$ cat src/rtl/ddr_cmd_sched_pkg.sv
// ddr_cmd_sched_pkg: DDR command encodings, CBA layout constants, clog2 helper and scheduler states
package ddr_cmd_sched_pkg;
  localparam logic [2:0] DDR_CMD_NOP   = 3'b111;
  localparam logic [2:0] DDR_CMD_ACT   = 3'b011;
  localparam logic [2:0] DDR_CMD_READ  = 3'b101;
  localparam logic [2:0] DDR_CMD_WRITE = 3'b100;
  localparam logic [2:0] DDR_CMD_PRE   = 3'b010;
  localparam logic [2:0] DDR_CMD_AR    = 3'b001;
  localparam logic [2:0] DDR_CMD_MRS   = 3'b000;
  localparam int CBA_CMD_W = 3;
  localparam int A10 = 10;
  function automatic int clog2(input int v);
    int r;
    r = 0;
    for (int i = 0; i < 31; i++) if ((1 << i) < v) r = i + 1;
    return r;
  endfunction
  typedef enum logic [2:0] {S_INIT, S_IDLE, S_AR_PRE, S_AR_WAIT, S_AR, S_RFC} state_e;
endpackage

$ cat src/rtl/ddr_cmd_sched_if.sv
// ddr_cmd_sched_if: init, FML, CBA FIFO and refresh-status signals of the command scheduler
interface ddr_cmd_sched_if import ddr_cmd_sched_pkg::*; #(
  parameter int NUM_BANKS = 4,
  parameter int ROW_W = 13,
  parameter int COL_W = 7,
  parameter int AR_MAX = 4
);
  localparam int BA_W = clog2(NUM_BANKS);
  localparam int CBA_W = CBA_CMD_W + BA_W + ROW_W;
  localparam int ARP_W = clog2(AR_MAX + 1);
  logic init_done, init_req, init_ack, pulse78;
  logic fml_rd, fml_wr, fml_done, cba_full, cba_we, ar_overflow;
  logic [CBA_W-1:0] init_cba, cba_din;
  logic [ROW_W+BA_W+COL_W-1:0] fml_adr;
  logic [ARP_W-1:0] ar_pending;
  modport master (
    output init_done, init_req, init_cba, pulse78, fml_adr, fml_rd, fml_wr, cba_full,
    input  init_ack, fml_done, cba_we, cba_din, ar_pending, ar_overflow
  );
  modport slave (
    input  init_done, init_req, init_cba, pulse78, fml_adr, fml_rd, fml_wr, cba_full,
    output init_ack, fml_done, cba_we, cba_din, ar_pending, ar_overflow
  );
endinterface

$ cat src/rtl/ddr_cmd_sched_bank_timer.sv
// ddr_bank_timer: one bank's open-row state and command-spacing down-counter
module ddr_bank_timer import ddr_cmd_sched_pkg::*; #(
  parameter int ROW_W = 13,
  parameter int T_RCD = 2,
  parameter int T_RP = 2
) (
  input  logic             clk,
  input  logic             reset,
  input  logic             act_i,
  input  logic             pre_i,
  input  logic [ROW_W-1:0] row_i,
  output logic             active_o,
  output logic             ready_o,
  output logic [ROW_W-1:0] row_o
);
  localparam int TW = clog2((T_RCD > T_RP ? T_RCD : T_RP) + 1);
  logic [TW-1:0] tmr_q, tmr_d;
  logic active_q, active_d;
  logic [ROW_W-1:0] row_q, row_d;
  always_comb begin
    tmr_d = act_i ? TW'(T_RCD - 1) : pre_i ? TW'(T_RP - 1) : tmr_q - TW'(tmr_q != '0);
    active_d = act_i | (active_q & ~pre_i);
    row_d = act_i ? row_i : row_q;
  end
  always_ff @(posedge clk or posedge reset)
    if (reset) begin
      tmr_q <= '0;
      active_q <= 1'b0;
      row_q <= '0;
    end else begin
      tmr_q <= tmr_d;
      active_q <= active_d;
      row_q <= row_d;
    end
  assign active_o = active_q;
  assign ready_o = tmr_q == '0;
  assign row_o = row_q;
endmodule

$ cat src/rtl/ddr_cmd_sched.sv
// ddr_cmd_sched: open-row tracking DDR command scheduler with tRCD/tRP/tRFC spacing and refresh queue
module ddr_cmd_sched import ddr_cmd_sched_pkg::*; #(
  parameter int NUM_BANKS = 4,
  parameter int ROW_W = 13,
  parameter int COL_W = 7,
  parameter int T_RCD = 2,
  parameter int T_RP = 2,
  parameter int T_RFC = 8,
  parameter int AR_MAX = 4,
  parameter bit CLOSE_PAGE = 0
) (
  input logic clk,
  input logic reset,
  ddr_cmd_sched_if.slave bus
);
  localparam int BA_W = clog2(NUM_BANKS);
  localparam int CBA_W = CBA_CMD_W + BA_W + ROW_W;
  localparam int ARP_W = clog2(AR_MAX + 1);
  localparam int GW = clog2(T_RFC + 1);
  state_e state_q, state_d;
  logic [GW-1:0] gtmr_q, gtmr_d;
  logic [ARP_W-1:0] arp_q, arp_d;
  logic ovf_q, ovf_d, we_q, done_q, done_d, ack_q, ack_d;
  logic [CBA_W-1:0] din_q, din_d, word;
  logic [NUM_BANKS-1:0] act, pre, active, ready;
  logic [ROW_W-1:0] rows [NUM_BANKS];
  logic [ROW_W-1:0] row, col_a;
  logic [BA_W-1:0] ba;
  logic [COL_W-1:0] col;
  logic issue, dec, req, hit, go, fml_ok, full;
  assign {row, ba, col} = bus.fml_adr;
  assign req = bus.fml_rd | bus.fml_wr;
  assign hit = active[ba] && (rows[ba] == row);
  assign go = !bus.cba_full && (gtmr_q == '0);
  assign fml_ok = req && !done_q && ready[ba];
  assign full = arp_q == ARP_W'(AR_MAX);
  assign col_a = ROW_W'({col, 3'b000}) | (ROW_W'(CLOSE_PAGE) << A10);
  for (genvar b = 0; b < NUM_BANKS; b++) begin : g_bank
    ddr_bank_timer #(.ROW_W(ROW_W), .T_RCD(T_RCD), .T_RP(T_RP)) u_tmr (
      .clk(clk), .reset(reset), .act_i(act[b]), .pre_i(pre[b]), .row_i(row),
      .active_o(active[b]), .ready_o(ready[b]), .row_o(rows[b])
    );
  end
  // A request stays asserted during its fml_done cycle, so done_q/ack_q gate re-issue.
  always_comb begin
    state_d = state_q;
    word = '0;
    issue = 1'b0;
    act = '0;
    pre = '0;
    dec = 1'b0;
    ack_d = 1'b0;
    done_d = 1'b0;
    case (state_q)
      S_INIT: begin
        if (bus.init_req && !ack_q && go) begin
          issue = 1'b1;
          ack_d = 1'b1;
          word = bus.init_cba;
        end
        if (bus.init_done) state_d = S_IDLE;
      end
      S_IDLE:
        if (full) state_d = S_AR_PRE;
        else if (fml_ok && hit) begin
          issue = go;
          done_d = go;
          pre[ba] = go && CLOSE_PAGE;
          word = {bus.fml_rd ? DDR_CMD_READ : DDR_CMD_WRITE, ba, col_a};
        end else if (arp_q != '0 && !req) state_d = S_AR_PRE;
        else if (fml_ok && active[ba] && !CLOSE_PAGE) begin
          issue = go;
          pre[ba] = go;
          word = {DDR_CMD_PRE, ba, ROW_W'(0)};
        end else if (fml_ok && !active[ba]) begin
          issue = go;
          act[ba] = go;
          word = {DDR_CMD_ACT, ba, row};
        end
      S_AR_PRE:
        if (&ready && go) begin
          issue = 1'b1;
          pre = '1;
          word = {DDR_CMD_PRE, BA_W'(0), {ROW_W{1'b1}}};
          state_d = S_AR_WAIT;
        end
      S_AR_WAIT: if (&ready) state_d = S_AR;
      S_AR:
        if (go) begin
          issue = 1'b1;
          dec = 1'b1;
          word = {DDR_CMD_AR, BA_W'(0), ROW_W'(0)};
          state_d = S_RFC;
        end
      S_RFC: if (gtmr_q == '0) state_d = S_IDLE;
      default: state_d = S_INIT;
    endcase
  end
  always_comb begin
    gtmr_d = dec ? GW'(T_RFC - 1) : gtmr_q - GW'(gtmr_q != '0);
    arp_d = (bus.pulse78 && !dec && !full) ? arp_q + ARP_W'(1) :
            (dec && !bus.pulse78) ? arp_q - ARP_W'(1) : arp_q;
    ovf_d = ovf_q | (bus.pulse78 && full);
    din_d = issue ? word : din_q;
  end
  always_ff @(posedge clk or posedge reset)
    if (reset) begin
      state_q <= S_INIT;
      gtmr_q <= '0;
      arp_q <= '0;
      ovf_q <= 1'b0;
      we_q <= 1'b0;
      done_q <= 1'b0;
      ack_q <= 1'b0;
      din_q <= '0;
    end else begin
      state_q <= state_d;
      gtmr_q <= gtmr_d;
      arp_q <= arp_d;
      ovf_q <= ovf_d;
      we_q <= issue;
      done_q <= done_d;
      ack_q <= ack_d;
      din_q <= din_d;
    end
  assign bus.cba_we = we_q;
  assign bus.cba_din = din_q;
  assign bus.fml_done = done_q;
  assign bus.init_ack = ack_q;
  assign bus.ar_pending = arp_q;
  assign bus.ar_overflow = ovf_q;
endmodule

$ cat src/flat_wrapper.sv
// flat-port wrapper written by rule: the top's interface ports become plain ports
module ddr_cmd_sched_flat import ddr_cmd_sched_pkg::*;
#(
  parameter int NUM_BANKS = 4,
  parameter int ROW_W = 13,
  parameter int COL_W = 7,
  parameter int T_RCD = 2,
  parameter int T_RP = 2,
  parameter int T_RFC = 8,
  parameter int AR_MAX = 4,
  parameter bit CLOSE_PAGE = 0
)
  (clk, reset, bus_init_done, bus_init_req, bus_init_cba, bus_pulse78, bus_fml_adr, bus_fml_rd, bus_fml_wr, bus_cba_full, bus_init_ack, bus_fml_done, bus_cba_we, bus_cba_din, bus_ar_pending, bus_ar_overflow);
  ddr_cmd_sched_if #(.NUM_BANKS(NUM_BANKS), .ROW_W(ROW_W), .COL_W(COL_W), .AR_MAX(AR_MAX)) bus_i ();
  input logic clk;
  input logic reset;
  input wire logic [$bits(bus_i.init_done)-1:0] bus_init_done;
  input wire logic [$bits(bus_i.init_req)-1:0] bus_init_req;
  input wire logic [$bits(bus_i.init_cba)-1:0] bus_init_cba;
  input wire logic [$bits(bus_i.pulse78)-1:0] bus_pulse78;
  input wire logic [$bits(bus_i.fml_adr)-1:0] bus_fml_adr;
  input wire logic [$bits(bus_i.fml_rd)-1:0] bus_fml_rd;
  input wire logic [$bits(bus_i.fml_wr)-1:0] bus_fml_wr;
  input wire logic [$bits(bus_i.cba_full)-1:0] bus_cba_full;
  output wire logic [$bits(bus_i.init_ack)-1:0] bus_init_ack;
  output wire logic [$bits(bus_i.fml_done)-1:0] bus_fml_done;
  output wire logic [$bits(bus_i.cba_we)-1:0] bus_cba_we;
  output wire logic [$bits(bus_i.cba_din)-1:0] bus_cba_din;
  output wire logic [$bits(bus_i.ar_pending)-1:0] bus_ar_pending;
  output wire logic [$bits(bus_i.ar_overflow)-1:0] bus_ar_overflow;
  assign bus_i.init_done = bus_init_done;
  assign bus_i.init_req = bus_init_req;
  assign bus_i.init_cba = bus_init_cba;
  assign bus_i.pulse78 = bus_pulse78;
  assign bus_i.fml_adr = bus_fml_adr;
  assign bus_i.fml_rd = bus_fml_rd;
  assign bus_i.fml_wr = bus_fml_wr;
  assign bus_i.cba_full = bus_cba_full;
  assign bus_init_ack = bus_i.init_ack;
  assign bus_fml_done = bus_i.fml_done;
  assign bus_cba_we = bus_i.cba_we;
  assign bus_cba_din = bus_i.cba_din;
  assign bus_ar_pending = bus_i.ar_pending;
  assign bus_ar_overflow = bus_i.ar_overflow;
  ddr_cmd_sched #(.NUM_BANKS(NUM_BANKS), .ROW_W(ROW_W), .COL_W(COL_W), .T_RCD(T_RCD), .T_RP(T_RP), .T_RFC(T_RFC), .AR_MAX(AR_MAX), .CLOSE_PAGE(CLOSE_PAGE)) u_core (.clk(clk), .reset(reset), .bus(bus_i));
endmodule
$ cat config.mk
export PLATFORM = asap7
export DESIGN_NAME = ddr_cmd_sched_flat
export DESIGN_NICKNAME = d
export VERILOG_FILES = /design/src/rtl/ddr_cmd_sched_pkg.sv /design/src/rtl/ddr_cmd_sched_if.sv /design/src/rtl/ddr_cmd_sched_bank_timer.sv /design/src/rtl/ddr_cmd_sched.sv /design/src/flat_wrapper.sv
export SDC_FILE = /design/constraint.sdc
export NUM_CORES = 1
export LEC_CHECK = 0
export BUFFER_PORTS_ARGS = -buffer_cell BUFx2_ASAP7_75t_R
export CAP_MARGIN = 15
export CORE_MARGIN = 1
export CORE_UTILIZATION = 42
export CORNER = WC
export CTS_CLUSTER_DIAMETER = 8
export DETAILED_ROUTE_END_ITERATION = 12
export PLACE_DENSITY = 0.62
export SLEW_MARGIN = 15
export SYNTH_ARGS = -nofsm -noshare
export SYNTH_HDL_FRONTEND = slang
export SYNTH_SLANG_ARGS = --single-unit
$ cat constraint.sdc
# times in ps, capacitances in fF
create_clock -name clk -period 720 [get_ports clk]
set_clock_uncertainty 5 [all_clocks]
set_input_delay 144 -clock clk [delete_from_list [all_inputs] [get_ports clk]]
set_output_delay 144 -clock clk [all_outputs]
set_load 10 [all_outputs]
==> reports/results.tsv, run 1 <==
stage	metric	value	unit
clock_network	clk buf depth	2	
run_status	outcome	finished, final reports clean	
clock_network	CTS tree	done	
routing	Vias/cell	7.04	
pwr	Leakage	963	nW
pwr	VDD IR max	1.97	mV
routing	DRT M2 WL	751	um
critical_path	CP cell instances	NAND2x1 > OA211x2 > AND3x1 > AND2x2 > NAND2x1 > OR4x1 > BUFx5 > NAND2x1 > OA21x2	
timing	Fin. Hold Viols	0	
yosys	Syn Inst Count	594	
die	core area	199	um^2
routing	Post-DRT Antenna Nets	0	
clock_network	Worst-path clk slew	44	ps
yosys	sequential area share after synthesis	42.7	%
die	chip width	16.2	um
place	DP Area	95.8	um^2
global_routing	first-pass GRT wire length	2900	um
critical_path	Bufs and invs on worst path	1	
place	Final HPWL DP	1340	um
routing	drt initial violations	171	
finish	Multi-input gate area	42.5	um^2
clock_network	Post CTS Setup Buffer Count	0	
global_routing	All-Layer GR Usage	8.62	%
routing	TritonRoute pass-1 iters	3	
global_routing	global route total overflow	0	
timing	setup TNS	0	ps
clock_network	CTS Buf Count	9	
critical_path	delay-heaviest family, CP	simple AND/OR/NAND/NOR gates	
timing	final setup vio count	0	
pwr	Total Power	0.639	mW
die	chip height	16.2	um
critical_path	Crit. Startpoint	u_core.bus.ar_pending[0]	
routing	top routing layer used	M5	
critical_path	crit start category	flip-flop	
clock_network	clk sinks	96	
critical_path	Worst Path Max Fanout	22	
timing	minimum clock period after layout	592	ps
pwr	Switching Share	40.3	%
finish	Filler Cells Inserted	1045	
finish	fraction of layout cells with a size suffix above 1	35.8	%
routing	via count	6084	
timing	RSZ-0062 raised after global routing	no	
global_routing	largest net degree at the start of global routing	67	
timing	worst slew pin tran	253	ps
finish	Antenna Cells	0	
routing	Avg WL per Cell	2.14	um
worst_hold_path	Hold Path Class	in -> reg	
critical_path	WP data required	782	ps
critical_path	Largest stage delay, worst path	121	ps
yosys	Post-Syn Area	85.2	um^2
critical_path	WP data arrival	655	ps
die	Die Area	264	um^2
yosys	post-synthesis cell type count	37	
finish	# nets final	803	
routing	M4 routed wirelength	148	um
yosys	synthesis-stage register bit count	96	
die	initial core utilization	42.8	%
critical_path	slack of the worst reg-to-reg path	128	ps
timing	max_slew headroom	20.8	%
finish	register area	36.4	um^2
routing	DRT Wirelength	1850	um
timing	max-slew violations	0	
clock_network	H-tree Lvls	3	
clock_network	CTS resizes	0	
global_routing	vias in the first global route	5631	
pwr	sequential share of power	35.1	%
worst_hold_path	HP Start	bus_fml_adr[3]	
finish	Final Core Density	48.9	%
job	maximum capacitance violations	0	
routing	DRC	0	
timing	FMAX	1690	MHz
pwr	combinational power share	53.9	%
critical_path	CP Class	reg -> reg	
critical_path	Setup crit end kind	flip-flop	
finish	Finished Cell Area	97.5	um^2
critical_path	cell mode on critical path	NAND2x1	
clock_network	Hold Buf Count CTS	0	
critical_path	reg-to-reg critical path startpoint	u_core.bus.ar_pending[0]	
die	Top Ports	73	
place	gpl congestion	0.577	
yosys	fraction of registers with async set/reset	100	%
clock_network	Clock Latency Late Sink	97	ps
yosys	Syn Area/Cell	0.144	um^2
critical_path	CP max-delay cell	DFFASRHQNx1	
routing	DR WL M3	890	um
pwr	clock share of power	11.0	%
die	num rows	52	
finish	Layout area overhead	14.3	%
pwr	Power Dens Cells	6560	nW/um^2
finish	most frequent cells in the layout	DFFASRHQNx1 (96), TIEHIx1 (96), NAND2x1 (90)	
pwr	Power Internal	0.380	mW
place	number of buffers added on ports	72	
yosys	Yosys warnings	1	
timing	final critical-path share of the clock period	82.3	%
clock_network	Root Buffer	BUFx4	
pwr	NetSw	0.258	mW
yosys	main flop type after synthesis	DFFASRHQNx1	
==> cell type report <==
class,instances,share of cell area [%]
Timing Repair Buffer,95,7.39
Clock inverter,2,0.150
Clock buffer,14,1.56
Multi-Input combinational cell,403,43.6
Tap cell,104,3.11
Tie cell,96,4.31
Inverter,54,2.53
Sequential cell,96,37.3
==> through the flow <==
stage               worst slack, ps  hold slack, ps  cells
floorplan                       122            72.7    689
global placement               46.9            76.9    848
detailed placement             48.4            77.8    848
CTS                             133            56.0    864
global route                    111            50.0    864
finish                          128            59.2    864
==> flip-flops by register name (all words and copies together), names as in the netlist <==
signal,flops
u_core.g_bank.u_tmr.row_o,52
u_core.bus.cba_din,18
u_core.g_bank.u_tmr.tmr_q,8
u_core.g_bank.u_tmr.active_o,4
u_core.gtmr_q,4
u_core.bus.ar_pending,3
u_core.state_q,3
u_core.bus.ar_overflow,1
u_core.bus.cba_we,1
u_core.bus.fml_done,1
u_core.bus.init_ack,1
==> Yosys cell counts, types with 2 or more instances <==
cell         number  share of area (%)
AND4x1           12                1.4
BUFx6f            6                1.0
NAND2x1          90                9.2
BUFx4f            6               0.82
OA211x2          16                2.2
BUFx2            21                1.8
XNOR2x2           8                1.5
INVx1            52                2.7
OA21x2           65                7.8
DFFASRHQNx1      96                 43
OR4x1            16                1.9
NOR2x1           10                1.0
OR2x2            10                1.0
OR3x1             6               0.62
AND3x1           16                1.6
AND2x2           37                3.8
OR5x1             2               0.27
AND3x2            4               0.48
XOR2x2           16                3.0
AO21x1           36                3.7
AOI221x1          7                1.7
AO221x1           9                1.5
OAI21x1          12                1.6
AOI21x1           8                1.1
BUFx3             6               0.62
AOI22x1           2               0.34
OAI22x1           8                1.4
NOR3x1            8                1.5
==> worst reg2reg max path, stage delays in order, from the launching register on <==
cell	delay [ps]
DFFASRHQNx1	121
NAND2x1	51
OA211x2	58
AND3x1	44
AND2x2	43
NAND2x1	28
OR4x1	80
BUFx5	65
NAND2x1	36
OA21x2	34
==> metal layers <==
layer | vias to the layer above | GRT usage (%)
M6 | 0 | 0
M5 | 0 | 2.51
M2 | 3431 | 21.0
M3 | 360 | 16.8
M7 | - | 0
M1 | 2238 | -
M4 | 55 | 1.87
==> power groups by stage <==
stage / logic, mW / registers, mW / clock network (mW)
floorplan: 0.305 / 0.225 / 0
global placement: 0.341 / 0.227 / 0
detailed placement: 0.343 / 0.228 / 0
CTS: 0.345 / 0.225 / 0.0710
global route: 0.360 / 0.228 / 0.0749
finish: 0.345 / 0.225 / 0.0700
==> cell families after synthesis <==
group / Yosys count / synth area share [%]
AOI/OAI and AO/OA: 165 / 21.7
DFF: 96 / 42.7
other: 1 / 0.0513
and+or+nand+nor: 214 / 23.7
buffers and inverters: 94 / 7.41
xor gates and xnor gates: 24 / 4.52
==> final timing paths <==
kind / depth (start not counted) / to
hold / removal: 3 / u_core.bus.cba_din[6]
min in group asynchronous: 2 / u_core.gtmr_q[1]
max in group asynchronous: 3 / u_core.g_bank[2].u_tmr.row_o[3]
setup reg to reg: 9 / u_core.g_bank[0].u_tmr.row_o[2]
hold reg to reg: 1 / u_core.bus.ar_overflow
setup / recovery: 9 / u_core.g_bank[0].u_tmr.row_o[2]
Power figures use the tool's default switching activity.
==> inputs of run 2 (changes only) <==
- PLACE_DENSITY: 0.62 -> 0.64
- clock period: 720 -> 540 ps (I/O delays scaled with it)
==> run 2 against run 1 <==
Effect of this change:
- core utilization up 2.2 points
- power up 37%
- largest cell class unchanged
- sequential share of layout area down 1.6 points
- hold slack worse by 38 ps
- first-iteration DRC count down 12%
- highest routed layer unchanged
- sequential cell count unchanged
==> reports/results.tsv, run 2 (synthesized netlist as in run 1, its figures left out) <==
stage	metric	value	unit	change
die	Die Area	264	um^2	unchanged
finish	fraction of layout cells with a size suffix above 1	40.1	%	was 35.8%
timing	Fin. Hold Viols	0		unchanged
job	maximum capacitance violations	0		unchanged
finish	most common cell after layout, fill and taps aside	BUFx2		
clock_network	Clock Latency Late Sink	99	ps	was 97 ps
die	num rows	52		unchanged
place	post-placement cell count	896		was 848
finish	Antenna Cells	0		unchanged
pwr	Total Power	0.874	mW	was 0.639 mW
critical_path	WP data required	608	ps	was 782 ps
global_routing	first-pass GRT wire length	2860	um	was 2900 um
critical_path	crit start category	flip-flop		unchanged
finish	# nets final	853		was 803
routing	drt initial violations	151		was 171
die	initial core utilization	42.8	%	unchanged
clock_network	Worst-path clk slew	46	ps	was 44 ps
timing	FMAX	1920	MHz	was 1690 MHz
global_routing	All-Layer GR Usage	8.39	%	was 8.62%
clock_network	clk sinks	96		unchanged
routing	via count	6151		was 6084
critical_path	Setup crit end kind	flip-flop		unchanged
run_status	outcome	finished, final reports clean		unchanged
global_routing	global route total overflow	0		unchanged
finish	Filler Cells Inserted	1024		was 1045
worst_hold_path	Hold Path Class	in -> reg		unchanged
timing	worst slew pin tran	181	ps	was 253 ps
routing	DRC	0		unchanged
timing	RSZ-0062 raised after global routing	no		unchanged
finish	final non-filler cell total	914		was 864
place	gpl congestion	0.595		was 0.577
timing	setup TNS	0	ps	unchanged
finish	Finished Cell Area	102	um^2	was 97.5 um^2
timing	max_slew headroom	43.4	%	was 20.8%
global_routing	vias in the first global route	5716		was 5631
clock_network	H-tree Lvls	3		unchanged
timing	setup ws final	20.4	ps	was 128 ps
clock_network	clk buf depth	2		unchanged
routing	DRT Wirelength	1810	um	was 1850 um
clock_network	Root Buffer	BUFx4		unchanged
critical_path	CP Class	reg -> reg		unchanged
critical_path	WP data arrival	588	ps	was 655 ps
routing	TritonRoute pass-1 iters	4		was 3
die	chip height	16.2	um	unchanged
finish	Largest register FFs	52		unchanged
global_routing	largest net degree at the start of global routing	45		was 67
clock_network	CTS Buf Count	9		unchanged
timing	final critical-path share of the clock period	96.2	%	was 82.3%
routing	Post-DRT Antenna Nets	0		unchanged
place	Final HPWL DP	1350	um	was 1340 um
place	pre-CTS setup slack	-70.1	ps	was 48.4 ps
finish	Layout area overhead	19.6	%	was 14.3%
place	DP Area	99.9	um^2	was 95.8 um^2
routing	Avg WL per Cell	1.98	um	was 2.14 um
timing	final setup vio count	0		unchanged
clock_network	CTS tree	done		unchanged
die	core area	199	um^2	unchanged
critical_path	Worst Path Max Fanout	8		was 22
finish	most frequent cells in the layout	BUFx2 (121), DFFASRHQNx1 (96), TIEHIx1 (96)		was DFFASRHQNx1 (96), TIEHIx1 (96), NAND2x1 (90)
pwr	Leakage	1060	nW	was 963 nW
timing	minimum clock period after layout	520	ps	was 592 ps
pwr	Power Dens Cells	8570	nW/um^2	was 6560 nW/um^2
pwr	VDD IR max	3.28	mV	was 1.97 mV
die	Top Ports	73		unchanged
routing	Vias/cell	6.73		was 7.04
die	chip width	16.2	um	unchanged
place	number of buffers added on ports	72		unchanged
timing	max-slew violations	0		unchanged
## run 2: cell types whose count changed in the layout (fill, tap and decap cells not counted), sizes merged
cell,previous run,this run
INV,56,59
BUF,109,156
## run 2: timing repair
| action | in CTS | in global routing |
|---|---|---|
| setup buffers | 0 | 1 |
| endpoints found under the setup margin | 0 | 42 |
| hold buffers | 0 | 0 |
| resized for setup | 0 | 6 |
## run 2: where the power goes
group / leakage (nW) / total [mW] / internal (mW) / switching [mW]
Clock: 28.2 / 0.0935 / 0.0355 / 0.0580
Combinational: 774 / 0.483 / 0.230 / 0.252
Sequential: 256 / 0.297 / 0.256 / 0.0406
## run 2: critical path, stage by stage (launching register included)
cell and delay [ps]:
DFFASRHQNx1 106, NAND2x1 35, OA211x2 51, AND3x1 46, AND2x4 36, NAND2x2 17
OR4x2 87, BUFx6f 46, NAND2x1 23, OA21x2 35
## run 2: per-layer routing
layer  track usage, %  up-vias  routed length [um]
M5               2.23        0                  44
M4               1.73       42                 155
M1                  -     2338                   -
M3               16.1      330                 850
M7                  0        -                   0
M2               21.1     3441                 761
M6                  0        0                   0
## run 2: worst paths after layout
check	to	slack, ps	cells after the start	from
max in group asynchronous	u_core.bus.cba_din[1]	337	3	reset
hold reg to reg	u_core.bus.ar_overflow	76	1	u_core.bus.ar_overflow
setup / recovery	u_core.g_bank[0].u_tmr.row_o[12]	20	9	u_core.bus.ar_pending[1]
min in group asynchronous	u_core.bus.cba_din[9]	32	2	reset
hold / removal	u_core.bus.cba_din[3]	21	3	bus_fml_adr[0]
setup reg to reg	u_core.g_bank[0].u_tmr.row_o[12]	20	9	u_core.bus.ar_pending[1]
## run 2: area by class of cell
class,count,area [um^2],area share [%]
inverters,54,2.46,2.42
repair buffers,145,11.5,11.3
clock inverters,5,0.481,0.472
clock buffers,11,1.20,1.17
flip-flops and latches,96,36.4,35.7
tie cells,96,4.20,4.12
multi-input cells,403,42.6,41.8
well taps,104,3.03,2.98
## run 2: through the flow
step	hold WS (ps)	utilization, %
2_1_floorplan	72.7	-
3_3_place_gp	76.1	50.1
3_5_place_dp	76.8	50.1
4_1_cts	19.9	50.9
5_1_grt	14.5	51.1
6_report	21.1	51.1
==> inputs of run 3 (changes only) <==
- PLACE_DENSITY: 0.64 -> 0.62
- clock period: 540 -> 650 ps (I/O delays scaled with it)
==> run 3 against run 2 <==
Effect of this change:
- first-iteration DRC count increased by 25%
- worst setup slack better by 43 ps
- register-to-register slack better by 43 ps
- design area down 3.3%
- maximum frequency is 11% lower
- routed wire length grew 1.3%
- highest routed layer unchanged
- die area did not move
- critical path depth unchanged
- hold slack improved by 25 ps
==> reports/results.tsv, run 3 (synthesized netlist as in run 1, its figures left out) <==
stage	metric	value	unit	change
run_status	outcome	finished, final reports clean		unchanged
die	chip width	16.2	um	unchanged
die	chip height	16.2	um	unchanged
clock_network	Post CTS Setup Buffer Count	0		unchanged
critical_path	Setup crit end kind	flip-flop		unchanged
critical_path	CP cell instances	NAND2x1 > OA211x2 > AND3x1 > AND2x2 > NAND2x1 > OR4x1 > BUFx6f > NAND2x1 > OA21x2		was NAND2x1 > OA211x2 > AND3x1 > AND2x4 > NAND2x2 > OR4x2 > BUFx6f > NAND2x1 > OA21x2
timing	final critical-path share of the clock period	90.2	%	was 96.2%
routing	DRC	0		unchanged
routing	Post-DRT Antenna Nets	0		unchanged
die	initial core utilization	42.8	%	unchanged
global_routing	largest net degree at the start of global routing	63		was 45
critical_path	CP Class	reg -> reg		unchanged
routing	TritonRoute pass-1 iters	4		unchanged
place	gpl congestion	0.564		was 0.595
timing	max-slew violations	0		unchanged
job	maximum capacitance violations	0		unchanged
pwr	NetSw	0.286	mW	was 0.351 mW
pwr	sequential share of power	34.9	%	was 34.0%
finish	most frequent cells in the layout	BUFx2 (97), DFFASRHQNx1 (96), TIEHIx1 (96)		was BUFx2 (121), DFFASRHQNx1 (96), TIEHIx1 (96)
timing	FMAX	1710	MHz	was 1920 MHz
critical_path	WP data arrival	650	ps	was 588 ps
timing	RSZ-0062 raised after global routing	no		unchanged
clock_network	Clock Latency Late Sink	97	ps	was 99 ps
clock_network	Worst-path clk slew	41	ps	was 46 ps
global_routing	global route total overflow	0		unchanged
place	Final HPWL DP	1330	um	was 1350 um
critical_path	crit start category	flip-flop		unchanged
pwr	combinational power share	53.7	%	was 55.3%
global_routing	most used routing layer	M2		unchanged
finish	Antenna Cells	0		unchanged
clock_network	Root Buffer	BUFx4		unchanged
die	core area	199	um^2	unchanged
critical_path	Largest stage delay, worst path	124	ps	was 106 ps
routing	Avg WL per Cell	2.10	um	was 1.98 um
die	Die Area	264	um^2	unchanged
finish	Layout area overhead	15.7	%	was 19.6%
routing	DRT Wirelength	1830	um	was 1810 um
clock_network	CTS tree	done		unchanged
worst_hold_path	Hold Path Class	in -> reg		unchanged
critical_path	CP max-delay cell	DFFASRHQNx1		unchanged
global_routing	vias in the first global route	5783		was 5716
place	number of buffers added on ports	72		unchanged
timing	setup ws final	63.7	ps	was 20.4 ps
pwr	Leakage	992	nW	was 1060 nW
timing	Fin. Hold Viols	0		unchanged
routing	Vias/cell	7.02		was 6.73
finish	most common cell after layout, fill and taps aside	BUFx2		unchanged
clock_network	clk sinks	96		unchanged
finish	Largest register FFs	52		unchanged
finish	Finished Cell Area	98.6	um^2	was 102 um^2
die	Top Ports	73		unchanged
clock_network	H-tree Lvls	3		unchanged
pwr	VDD IR max	2.41	mV	was 3.28 mV
place	pre-CTS setup slack	20.8	ps	was -70.1 ps
clock_network	clk buf depth	2		unchanged
die	num rows	52		unchanged
global_routing	first-pass GRT wire length	2910	um	was 2860 um
global_routing	M4 Use GR	1.67	%	was 1.73%
timing	setup TNS	0	ps	unchanged
pwr	clock share of power	11.5	%	was 10.7%
place	DP Area	96.8	um^2	was 99.9 um^2
clock_network	CTS resizes	0		unchanged
timing	minimum clock period after layout	586	ps	was 520 ps
pwr	Switching Share	40.1	%	was 40.2%
finish	# nets final	812		was 853
finish	fraction of layout cells with a size suffix above 1	36.5	%	was 40.1%
global_routing	M2 Use GR	20.9	%	was 21.1%
global_routing	M3 Use GR	17.0	%	was 16.1%
timing	max_slew headroom	48.3	%	was 43.4%
pwr	Power Internal	0.426	mW	was 0.522 mW
timing	final setup vio count	0		unchanged
clock_network	CTS Buf Count	9		unchanged
pwr	Power Dens Cells	7240	nW/um^2	was 8570 nW/um^2
timing	worst slew pin tran	165	ps	was 181 ps
global_routing	All-Layer GR Usage	8.58	%	was 8.39%
clock_network	Hold Buf Count CTS	0		unchanged
routing	drt initial violations	188		was 151
critical_path	WP data required	713	ps	was 608 ps
critical_path	cell mode on critical path	NAND2x1		unchanged
timing	Hold Slack	46.3	ps	was 21.1 ps
critical_path	Worst Path Max Fanout	20		was 8
routing	via count	6126		was 6151
run 3: critical path: cells and delay by family, from the launching register on:
kind | cells | cell delay (ps)
and+or+nand+nor | 6 | 274
DFF | 1 | 124
AOI/OAI and AO/OA | 2 | 92
buffers and inverters | 1 | 57
run 3: metrics by stage:
step	std cells	utilization, %	power, mW
floorplan	689	-	0.587
global placement	857	48.6	0.630
detailed placement	857	48.6	0.635
CTS	873	49.5	0.715
global route	873	49.5	0.740
finish	873	49.5	0.713
run 3: power groups by stage:
stage	registers, mW	logic, mW	clock network (mW)
floorplan	0.249	0.338	0
global placement	0.252	0.378	0
detailed placement	0.253	0.381	0
CTS	0.249	0.383	0.0832
global route	0.253	0.399	0.0879
finish	0.249	0.383	0.0818
run 3: per-layer routing:
metal | part of all wire [%] | routed length (um)
M7 | 0 | 0
M6 | 0 | 0
M5 | 2.9 | 54
M4 | 8.4 | 154
M3 | 49 | 892
M2 | 40 | 733
run 3: final timing paths:
check / start / cells after the start / slack, ps / to
max: u_core.bus.ar_pending[0] / 9 / 64 / u_core.g_bank[2].u_tmr.row_o[3]
min: bus_fml_adr[3] / 3 / 46 / u_core.bus.cba_din[6]
max reg2reg: u_core.bus.ar_pending[0] / 9 / 64 / u_core.g_bank[2].u_tmr.row_o[3]
min reg2reg: u_core.bus.ar_overflow / 1 / 76 / u_core.bus.ar_overflow
max in group asynchronous: reset / 3 / 430 / u_core.g_bank[2].u_tmr.row_o[3]
min in group asynchronous: reset / 2 / 51 / u_core.gtmr_q[2]
run 3: area by class of cell:
type | count | area (um^2)
Clock buffer | 15 | 1.69
Clock inverter | 1 | 0.102
Fill cell | 1048 | 101
Inverter | 54 | 2.46
Multi-Input combinational cell | 403 | 42.5
Sequential cell | 96 | 36.4
Tap cell | 104 | 3.03
Tie cell | 96 | 4.20
Timing Repair Buffer | 104 | 8.22
